**src/rtl/game_flow_if.sv**
```systemverilog
// Signal bundle between the game sequencer and the surrounding game logic.
// The slave side is the sequencer. The master side is the frame timing, the buttons and the object blocks.
interface game_flow_if;
    logic       startOfFrame;
    logic       start_pressed;
    logic       player_died;
    logic       player_eat_dimond;
    logic [2:0] game_state;
    logic       freeze;
    logic       level_load;
    logic       respawn;
    logic [3:0] level;
    logic [2:0] lives;
    logic [4:0] diamonds_left;

    modport master (
        output startOfFrame, start_pressed, player_died, player_eat_dimond,
        input  game_state, freeze, level_load, respawn, level, lives, diamonds_left
    );

    modport slave (
        input  startOfFrame, start_pressed, player_died, player_eat_dimond,
        output game_state, freeze, level_load, respawn, level, lives, diamonds_left
    );
endinterface

```
**src/rtl/game_flow_controller.sv**
```systemverilog
// Digger game sequencer: title, level load, play, death, level clear and game over.
// Timed phases count startOfFrame pulses. Every output comes straight from a register.
module game_flow_controller #(
    parameter int unsigned DIAMONDS_PER_LEVEL = 8,
    parameter int unsigned MAX_LEVEL          = 8,
    parameter int unsigned START_LIVES        = 3,
    parameter int unsigned DEATH_FRAMES       = 90,
    parameter int unsigned CLEAR_FRAMES       = 120,
    parameter int unsigned OVER_FRAMES        = 60
) (
    input  logic       clk,
    input  logic       reset,
    game_flow_if.slave gf
);
    typedef enum logic [2:0] {
        S_IDLE       = 3'd0,
        S_LOAD       = 3'd1,
        S_PLAY       = 3'd2,
        S_DYING      = 3'd3,
        S_RESPAWN    = 3'd4,
        S_LEVEL_DONE = 3'd5,
        S_GAME_OVER  = 3'd6
    } state_t;

    localparam logic [4:0] DIAMONDS_INIT = 5'(DIAMONDS_PER_LEVEL);
    localparam logic [3:0] LEVEL_LAST    = 4'(MAX_LEVEL);
    localparam logic [2:0] LIVES_INIT    = 3'(START_LIVES);
    localparam logic [7:0] DEATH_LAST    = 8'(DEATH_FRAMES - 1);
    localparam logic [7:0] CLEAR_LAST    = 8'(CLEAR_FRAMES - 1);
    localparam logic [7:0] OVER_DONE     = 8'(OVER_FRAMES);

    state_t     state_q;
    logic       start_q;
    logic [7:0] frame_q;
    logic       freeze_q;
    logic       level_load_q;
    logic       respawn_q;
    logic [3:0] level_q;
    logic [2:0] lives_q;
    logic [4:0] diamonds_q;
    logic       start_rise;

    assign start_rise = gf.start_pressed & ~start_q;

    always_ff @(posedge clk) begin
        if (reset) begin
            state_q      <= S_IDLE;
            start_q      <= 1'b1;    // a button held through reset produces no edge
            frame_q      <= 8'd0;
            freeze_q     <= 1'b1;
            level_load_q <= 1'b0;
            respawn_q    <= 1'b0;
            level_q      <= 4'd1;
            lives_q      <= 3'd0;
            diamonds_q   <= 5'd0;
        end else begin
            start_q      <= gf.start_pressed;
            level_load_q <= 1'b0;
            respawn_q    <= 1'b0;
            case (state_q)
                S_IDLE: begin
                    if (start_rise) begin
                        lives_q      <= LIVES_INIT;
                        level_q      <= 4'd1;
                        diamonds_q   <= DIAMONDS_INIT;
                        level_load_q <= 1'b1;
                        frame_q      <= 8'd0;
                        state_q      <= S_LOAD;
                    end
                end
                S_LOAD: begin
                    if (gf.startOfFrame) begin
                        freeze_q <= 1'b0;
                        frame_q  <= 8'd0;
                        state_q  <= S_PLAY;
                    end
                end
                S_PLAY: begin
                    // The diamond has priority. A death in the same cycle counts only if the level is not cleared.
                    if (gf.player_eat_dimond && diamonds_q == 5'd1) begin
                        diamonds_q <= 5'd0;
                        freeze_q   <= 1'b1;
                        frame_q    <= 8'd0;
                        state_q    <= S_LEVEL_DONE;
                    end else begin
                        if (gf.player_eat_dimond) begin
                            diamonds_q <= diamonds_q - 5'd1;
                        end
                        if (gf.player_died && lives_q != 3'd0) begin
                            lives_q  <= lives_q - 3'd1;
                            freeze_q <= 1'b1;
                            frame_q  <= 8'd0;
                            state_q  <= S_DYING;
                        end
                    end
                end
                S_DYING: begin
                    if (gf.startOfFrame) begin
                        if (frame_q == DEATH_LAST) begin
                            frame_q <= 8'd0;
                            if (lives_q == 3'd0) begin
                                state_q <= S_GAME_OVER;
                            end else begin
                                respawn_q <= 1'b1;
                                state_q   <= S_RESPAWN;
                            end
                        end else begin
                            frame_q <= frame_q + 8'd1;
                        end
                    end
                end
                S_RESPAWN: begin
                    freeze_q <= 1'b0;
                    frame_q  <= 8'd0;
                    state_q  <= S_PLAY;
                end
                S_LEVEL_DONE: begin
                    if (gf.startOfFrame) begin
                        if (frame_q == CLEAR_LAST) begin
                            level_q      <= (level_q == LEVEL_LAST) ? 4'd1 : level_q + 4'd1;
                            diamonds_q   <= DIAMONDS_INIT;
                            level_load_q <= 1'b1;
                            frame_q      <= 8'd0;
                            state_q      <= S_LOAD;
                        end else begin
                            frame_q <= frame_q + 8'd1;
                        end
                    end
                end
                S_GAME_OVER: begin
                    // The counter saturates at the hold time, so Start stays accepted however long the screen is shown.
                    if (start_rise && frame_q == OVER_DONE) begin
                        frame_q <= 8'd0;
                        state_q <= S_IDLE;
                    end else if (gf.startOfFrame && frame_q != OVER_DONE) begin
                        frame_q <= frame_q + 8'd1;
                    end
                end
                default: begin
                    freeze_q <= 1'b1;
                    frame_q  <= 8'd0;
                    state_q  <= S_IDLE;
                end
            endcase
        end
    end

    assign gf.game_state    = state_q;
    assign gf.freeze        = freeze_q;
    assign gf.level_load    = level_load_q;
    assign gf.respawn       = respawn_q;
    assign gf.level         = level_q;
    assign gf.lives         = lives_q;
    assign gf.diamonds_left = diamonds_q;
endmodule

```
**src/flat_wrapper.sv**
```systemverilog
// flat-port wrapper written by rule: the top's interface ports become plain ports
module game_flow_controller_flat 
#(
    parameter int unsigned DIAMONDS_PER_LEVEL = 8,
    parameter int unsigned MAX_LEVEL          = 8,
    parameter int unsigned START_LIVES        = 3,
    parameter int unsigned DEATH_FRAMES       = 90,
    parameter int unsigned CLEAR_FRAMES       = 120,
    parameter int unsigned OVER_FRAMES        = 60
)
  (clk, reset, gf_startOfFrame, gf_start_pressed, gf_player_died, gf_player_eat_dimond, gf_game_state, gf_freeze, gf_level_load, gf_respawn, gf_level, gf_lives, gf_diamonds_left);
  game_flow_if gf_i ();
  input  logic clk;
  input  logic reset;
  input wire logic [$bits(gf_i.startOfFrame)-1:0] gf_startOfFrame;
  input wire logic [$bits(gf_i.start_pressed)-1:0] gf_start_pressed;
  input wire logic [$bits(gf_i.player_died)-1:0] gf_player_died;
  input wire logic [$bits(gf_i.player_eat_dimond)-1:0] gf_player_eat_dimond;
  output wire logic [$bits(gf_i.game_state)-1:0] gf_game_state;
  output wire logic [$bits(gf_i.freeze)-1:0] gf_freeze;
  output wire logic [$bits(gf_i.level_load)-1:0] gf_level_load;
  output wire logic [$bits(gf_i.respawn)-1:0] gf_respawn;
  output wire logic [$bits(gf_i.level)-1:0] gf_level;
  output wire logic [$bits(gf_i.lives)-1:0] gf_lives;
  output wire logic [$bits(gf_i.diamonds_left)-1:0] gf_diamonds_left;
  assign gf_i.startOfFrame = gf_startOfFrame;
  assign gf_i.start_pressed = gf_start_pressed;
  assign gf_i.player_died = gf_player_died;
  assign gf_i.player_eat_dimond = gf_player_eat_dimond;
  assign gf_game_state = gf_i.game_state;
  assign gf_freeze = gf_i.freeze;
  assign gf_level_load = gf_i.level_load;
  assign gf_respawn = gf_i.respawn;
  assign gf_level = gf_i.level;
  assign gf_lives = gf_i.lives;
  assign gf_diamonds_left = gf_i.diamonds_left;
  game_flow_controller #(.DIAMONDS_PER_LEVEL(DIAMONDS_PER_LEVEL), .MAX_LEVEL(MAX_LEVEL), .START_LIVES(START_LIVES), .DEATH_FRAMES(DEATH_FRAMES), .CLEAR_FRAMES(CLEAR_FRAMES), .OVER_FRAMES(OVER_FRAMES)) u_core (.clk(clk), .reset(reset), .gf(gf_i));
endmodule
```
**config.mk**
```make
export PLATFORM = ihp-sg13g2
export DESIGN_NAME = game_flow_controller_flat
export DESIGN_NICKNAME = d
export VERILOG_FILES = /design/src/rtl/game_flow_if.sv /design/src/rtl/game_flow_controller.sv /design/src/flat_wrapper.sv
export SDC_FILE = /design/constraint.sdc
export NUM_CORES = 1
export LEC_CHECK = 0
export BUFFER_PORTS_ARGS = -buffer_cell sg13g2_buf_1
export CAP_MARGIN = 10
export CORE_UTILIZATION = 58
export CTS_CLUSTER_SIZE = 4
export DETAILED_ROUTE_END_ITERATION = 16
export PLACE_DENSITY = 0.81
export SKIP_LAST_GASP = 1
export SLEW_MARGIN = 20
export SYNTH_ARGS = -nofsm -noshare
export SYNTH_HDL_FRONTEND = slang
export SYNTH_SLANG_ARGS = --single-unit
```
**constraint.sdc**
```tcl
create_clock -name clk -period 1.95 [get_ports clk]
set_input_delay 0.0975 -clock clk [delete_from_list [all_inputs] [get_ports clk]]
set_output_delay 0.0975 -clock clk [all_outputs]
set_load 0.03 [all_outputs]
```
==> PnR_summary.wiki, run 1 <==
{| class="wikitable"
! Metric !! Value
|-
| Post-DP HPWL || approximately 4600 um
|-
| Critical path's most frequent cell || nand4_1
|-
| Most area-hungry cell type in the Yosys netlist || dfrbpq_1
|-
| Largest net degree at the start of global routing || 9
|-
| Area of the multi-input gates || 0.001733 mm2
|-
| Critical path buffer and inverter count || 0
|-
| Well Taps || 0
|-
| Cell area power density || 397.8 mW/mm2
|-
| Largest voltage drop on the vdd net || 3193 uV
|-
| Die Footprint || 0.01202 mm2
|-
| R2r endpoint || u_core.gf.game_state[2]
|-
| Number of gates resized after cts || 0
|-
| Number of warnings reported in the yosys synthesis log || 1
|-
| Critical path fanouts, max || 8
|-
| Xor/xnor share of the synthesized area || 0.4492%
|-
| GR Overflow Total || 0
|-
| Number of levels in the clock H-tree || 2
|-
| Worst relative slew slack || 78.18%
|-
| Critical path data required time || 2020 ps
|-
| Post-detailed-route via-to-cell ratio || 5.997
|-
| Ports || 24
|-
| TritonCTS clock tree || done
|-
| Number of global-route vias before repair || 1772
|-
| Utilization of the core after routing || 69.51%
|-
| Final wirelength || 6017 um
|-
| Most common cell after layout, fill and taps aside || buf_1
|-
| Initial Util || 60.87%
|-
| Number of antenna violations at the first check in global routing || 0
|-
| Number of sinks handled by clock tree synthesis || 27
|-
| Delay contributed by the slowest stage of the critical path || 340 ps
|-
| Worst reg-to-reg path cell count || 6
|-
| Clock Tree Root || buf_4
|-
| DRC marker count from the first detailed-route iteration || 147
|-
| Total global routing track utilization || 7.391%
|-
| Compound-cell area share of the yosys netlist || roughly 18%
|-
| Clock transition at path regs || 50 ps
|-
| Library cell contributing the largest single delay on the critical path || nand4_1
|-
| Final setup skew || between 3 and 4 ps
|-
| CORE AREA || 0.005309 mm2
|-
| Nature of the critical path startpoint || flop
|-
| Area share of and/or/nand/nor cells after synthesis || around a third
|-
| First drt pass iteration count || 4
|-
| Residual DRC || 0
|-
| Hold WS || between 80 and 90 ps
|-
| Cell family contributing the most delay on the critical path || simple AND/OR/NAND/NOR gates
|-
| Endpoint, Worst Hold || u_core.start_q
|-
| Synth top area share || 40.93%
|-
| Crit share post-route || between 90% and 100%
|-
| Total power after layout || 1.468 mW
|-
| Nature of the critical path endpoint || flop
|-
| Clock buffer depth || 2
|-
| CTS Buf Count || 5
|-
| Filler cells || 270
|-
| Final design instance area without fill || about 0.0037 mm2
|-
| Setup repair after global routing missed its margin || false
|-
| Status || finished, final reports clean
|-
| Number of instances in the synthesized netlist || 236
|-
| Clock insertion delay at the later pin of the skew report || ~190 ps
|-
| Worst Setup Slack, final || about 170 ps
|-
| Highest-count cells in the layout ignoring fill and taps || 34 x buf_1, 33 x nand2_1, 27 x dfrbpq_1, 27 x tiehi, 22 x a21oi_1
|-
| Register area share after synthesis || 40.93%
|-
| Die extent in y || 109.6 um
|-
| Routability Congestion || 0.4848
|-
| # hold bufs at CTS || 0
|-
| Cell Rows || 19
|-
| Final-report max-slew violation count || 0
|-
| Fraction of synthesized area in multiplexers || under 10%
|-
| Leakage power || about 110 nW
|-
| Tightest Pin Transition || ~550 ps
|-
| Die width || about 110 um
|-
| Final routed wire length divided by cell count || between 20 and 25 um
|-
| Post-synthesis instance area || between 0.003 and 0.004 mm2
|-
| FF+latch count, synth || 27
|-
| Number of cells in the design after placement || 286
|-
| Worst Path Class, Setup || reg -> reg
|-
| Area of placed instances || 0.003612 mm2
|-
| Avg Cell Area, Syn || ~14 um2
|-
| Final Setup Violations || 0
|-
| Time the worst path needs with I/O delays and setup || 1783 ps
|-
| Maximum operating frequency || 560.8 MHz
|-
| Logic depth of the worst path, buffers included || 6
|-
| First-pass GRT wire length || ~10000 um
|-
| Setup tns final || 0 ps
|-
| Worst slack at placement || between 200 and 300 ps
|-
| Final hold violation count || 0
|-
| Main combinational cell family by area after synthesis || simple AND/OR/NAND/NOR gates
|-
| Cell depth of the worst hold path || 2
|-
| Unique masters post-synth || 29
|-
| Beginning of the worst register-to-register path || u_core.frame_q[2]
|-
| Setup slack on the worst flop-to-flop path || 170 ps
|-
| Count of port buffers added during placement || 23
|-
| Worst hold path startpoint || gf_start_pressed
|-
| Setup bufs post-CTS || 0
|-
| Ranking of synthesized cells by area || dfrbpq_1 41%, nand2_1 7.4%, a21oi_1 6.2%
|-
| Layout overhead on the synthesized area || 14.21%
|-
| Via Count || 1751
|-
| Non-filler cells, final || 292
|-
| Number of max-cap violations || 0
|-
| Number of nets in the layout || 299
|-
| Share of cells above drive strength 1 || 3.767%
|-
| Combined flip-flop and latch cell area || 0.001323 mm2
|-
| Number of max-fanout violations in the final report || 0
|-
| Data arrival at the endpoint of the critical path || 1860 ps
|-
| Number of antenna-violating nets in the routed design || 0
|-
| Cell-by-cell listing of the critical path || nor2b_2, nand4_1, a22oi_1, nand4_1, or3_1, a21oi_2
|-
| Type of the tightest min-delay check || in -> reg
|-
| Antenna diodes || 0
|}
[area by class of cell]
cell class,instances,area share (%)
inverter,15,2.212
timing repair buffer,36,7.571
sequential,27,35.84
clock inverter,1,0.1475
clock buffer,5,1.967
multi-input combinational,181,46.95
tie,27,5.310
[logic make-up after synthesis]
kind of cell / Yosys count
muxes: 2
and+or+nand+nor: 122
AOI/OAI and AO/OA: 56
DFF: 27
xor gates and xnor gates: 1
buffers and inverters: 27
other: 1
[sequential cells by signal, summed over array words and instances, names as in the netlist, 3 cells and up]
name / count
u_core.frame_q: 8
u_core.gf.diamonds_left: 5
u_core.gf.game_state: 3
u_core.gf.level: 4
u_core.gf.lives: 3
[metal layers]
layer / share of wire, % / track usage (%) / up-vias / wire length [um]
Metal3: 43 / 11.11 / 37 / 2561
Metal2: 55 / 19.58 / 783 / 3291
Metal1: - / - / 931 / -
Metal5: 0 / 0 / - / 0
Metal4: 2.7 / 0 / 0 / 164
[synth_stat cells]
| library cell | instances |
|---|---|
| nand2_1 | 33 |
| dfrbpq_1 | 27 |
| a21oi_1 | 22 |
| o21ai_1 | 19 |
| inv_1 | 15 |
| nor2_1 | 14 |
| nor2b_1 | 13 |
| buf_1 | 12 |
| nand4_1 | 9 |
| nand3_1 | 8 |
| nor3_1 | 8 |
| and2_1 | 7 |
| nand2b_1 | 6 |
| or4_1 | 6 |
| a21o_1 | 5 |
| a221oi_1 | 5 |
| nor4_1 | 5 |
| a22oi_1 | 4 |
| or2_1 | 3 |
| or3_1 | 3 |
| mux2_1 | 2 |
| nand3b_1 | 2 |
| nor2b_2 | 2 |
| a21oi_2 | 1 |
| and2_2 | 1 |
| and3_1 | 1 |
| and4_1 | 1 |
| tiehi | 1 |
| xor2_1 | 1 |
[power breakdown]
part	switching (mW)	internal (mW)
registers	0.0354	0.803
logic	0.259	0.161
clock network	0.114	0.0964
total	0.408	1.06
[how the worst max path moves through the flow]
stage / from / endpoint / slack [ps]
final: u_core.frame_q[2] / u_core.gf.game_state[2] / 170
after global routing: u_core.frame_q[2] / u_core.gf.game_state[2] / 50
after CTS: u_core.frame_q[2] / u_core.gf.game_state[2] / 220
after detailed placement: u_core.frame_q[2] / u_core.gf.game_state[2] / 260
after global placement: u_core.frame_q[2] / u_core.gf.game_state[2] / 280
after floorplan: u_core.gf.diamonds_left[1] / u_core.frame_q[4] / 540
(Power assumes the default switching activity.)
==> inputs of run 2 (changes only) <==
Clock period 1.95 ns to 2.05 ns, I/O delays scaled along.
==> run 2 against run 1 <==
Cell area shrank 0.84%. Core utilization fell by 0.58 points. Sequential share of layout area is 0.30 points higher. Final cell count is 0.68% lower. Clock skew shrank 1.6 ps. Combinational power down 14%. Total power shrank 7.6%.
==> PnR_summary.wiki, run 2 (synthesized netlist as in run 1, its figures left out) <==
{| class="wikitable"
! Metric !! Value
|-
| Status || finished, final reports clean
|-
| Critical path buffer and inverter count || 0 (unchanged)
|-
| Antenna diodes || 0 (unchanged)
|-
| Number of nets in the layout || 297 (-0.67%)
|-
| Number of gates resized after cts || 0 (unchanged)
|-
| Highest-count cells in the layout ignoring fill and taps || 33 x nand2_1, 33 x buf_1, 27 x dfrbpq_1, 27 x tiehi, 22 x a21oi_1
|-
| Cell area power density || 370.7 mW/mm2 (-6.8%)
|-
| Flip-flop count of the largest register after layout || 8 (unchanged)
|-
| Number of levels in the clock H-tree || 2 (unchanged)
|-
| Ports || 24 (unchanged)
|-
| Clock Tree Root || buf_4
|-
| DRC marker count from the first detailed-route iteration || 114 (-22%)
|-
| Share of cells above drive strength 1 || 3.448% (-0.32 points)
|-
| Die Footprint || 0.01202 mm2 (unchanged)
|-
| Residual DRC || 0 (unchanged)
|-
| Post-DP HPWL || 4447 um (-3.2%)
|-
| Library cell contributing the largest single delay on the critical path || nand4_1
|-
| Data arrival at the endpoint of the critical path || 1850 ps (about the same)
|-
| Leakage power || 114.7 nW (+0.29%)
|-
| Nature of the critical path startpoint || flop
|-
| CORE AREA || 0.005309 mm2 (unchanged)
|-
| CTS Buf Count || 5 (unchanged)
|-
| Total global routing track utilization || 6.971% (-0.42 points)
|-
| Clock insertion delay at the later pin of the skew report || 190 ps (about the same)
|-
| TritonCTS clock tree || done
|-
| Worst Path Class, Setup || reg -> reg
|-
| Filler cells || 285 (+5.6%)
|-
| Delay contributed by the slowest stage of the critical path || 330 ps (about the same)
|-
| Cell Rows || 19 (unchanged)
|-
| Biggest register || u_core.frame_q
|-
| Count of port buffers added during placement || 23 (unchanged)
|-
| Time the worst path needs with I/O delays and setup || 1774 ps (-8.675 ps)
|-
| Critical path fanouts, max || 7 (-1)
|-
| Via Count || 1702 (-2.8%)
|-
| Routability Congestion || 0.4850 (about the same)
|-
| Die width || 109.6 um (unchanged)
|-
| First drt pass iteration count || 4 (unchanged)
|-
| Cell family contributing the most delay on the critical path || simple AND/OR/NAND/NOR gates
|-
| Final-report max-slew violation count || 0 (unchanged)
|-
| Combined flip-flop and latch cell area || 0.001323 mm2 (unchanged)
|-
| Final setup skew || 1.875 ps (-1.576 ps)
|-
| Number of max-fanout violations in the final report || 0 (unchanged)
|-
| Final wirelength || 5755 um (-4.4%)
|-
| Setup tns final || 0 ps (unchanged)
|-
| Critical path data required time || 2120 ps (+100 ps)
|-
| Tightest Pin Transition || 451.7 ps (-95.32 ps)
|-
| Number of sinks handled by clock tree synthesis || 27 (unchanged)
|-
| Well Taps || 0 (unchanged)
|-
| GR Overflow Total || 0 (unchanged)
|-
| Hold WS || 93.99 ps (+11.34 ps)
|-
| Final Setup Violations || 0 (unchanged)
|-
| Critical path's most frequent cell || nand4_1
|-
| Nature of the critical path endpoint || flop
|-
| Number of max-cap violations || 0 (unchanged)
|-
| Number of antenna-violating nets in the routed design || 0 (unchanged)
|-
| Utilization of the core after routing || 68.93% (-0.58 points)
|-
| Setup repair after global routing missed its margin || false
|-
| Setup bufs post-CTS || 0 (unchanged)
|-
| Post-detailed-route via-to-cell ratio || 5.869 (-2.1%)
|-
| Clock buffer depth || 2 (unchanged)
|-
| Maximum operating frequency || 563.6 MHz (+0.49%)
|-
| Worst slack at placement || 322.7 ps (+63.66 ps)
|-
| Area of the multi-input gates || 0.001733 mm2 (unchanged)
|-
| Final hold violation count || 0 (unchanged)
|-
| First-pass GRT wire length || 9640 um (-6.4%)
|-
| # hold bufs at CTS || 0 (unchanged)
|-
| Number of antenna violations at the first check in global routing || 0 (unchanged)
|-
| Largest net degree at the start of global routing || 9 (unchanged)
|-
| Worst relative slew slack || 81.99% (+3.8 points)
|-
| Crit share post-route || 86.56% (-4.9 points)
|-
| Type of the tightest min-delay check || in -> reg
|-
| Worst Setup Slack, final || 275.6 ps (+108.7 ps)
|-
| Initial Util || 60.87% (unchanged)
|-
| Final routed wire length divided by cell count || 19.84 um (-3.7%)
|-
| Cell-by-cell listing of the critical path || and2_2, nand4_1, a22oi_1, nand4_1, or3_1, a21oi_2
|-
| Clock transition at path regs || 50 ps (about the same)
|-
| Number of global-route vias before repair || 1646 (-7.1%)
|-
| Die extent in y || 109.6 um (unchanged)
|-
| Layout overhead on the synthesized area || 13.25%
|-
| Largest voltage drop on the vdd net || 3105 uV (-2.8%)
|}
==> run 2: cell count changes in the layout (fill, tap and decap cells not counted), sizes merged <==
cell	before	now
buf	41	39
==> run 2: cell type report <==
class	count	share of cell area, %
Clock buffer	5	1.983
Inverter	15	2.231
Sequential cell	27	36.14
Timing Repair Buffer	34	6.792
Tie cell	27	5.354
Clock inverter	1	0.1487
Multi-Input combinational cell	181	47.35
==> run 2: layer usage <==
layer	up-vias	global-route usage [%]	wire (um)
Metal1	931	-	-
Metal2	741	18.70	3101
Metal3	30	10.31	2476
Metal4	0	0	178
Metal5	-	0	0
==> run 2: worst paths after layout <==
kind	start	end	slack (ps)	cells past startpoint
worst min-delay path	gf_start_pressed	u_core.start_q	90	2
worst min register to register	u_core.gf.lives[2]	u_core.gf.lives[2]	300	2
worst max register to register	u_core.frame_q[0]	u_core.gf.game_state[2]	280	6
worst max-delay path	u_core.frame_q[0]	u_core.gf.game_state[2]	280	6
==> run 2: report_power, final <==
group,total [mW],internal [mW],switching (mW)
Clock,0.198,0.0916,0.106
Combinational,0.360,0.132,0.228
Sequential,0.799,0.764,0.0357
==> run 2: through the flow <==
stage,instances,area (um2),power [mW]
floorplan,262,3420,1.083
global placement,284,3582,1.162
detailed placement,284,3582,1.166
CTS,290,3660,1.363
global route,290,3660,1.432
finish,290,3660,1.357
==> run 2: worst register-to-register path, stage by stage (launching register included) <==
cell	delay (ps)
dfrbpq_1	260
and2_2	170
nand4_1	270
a22oi_1	310
nand4_1	330
or3_1	230
a21oi_2	70
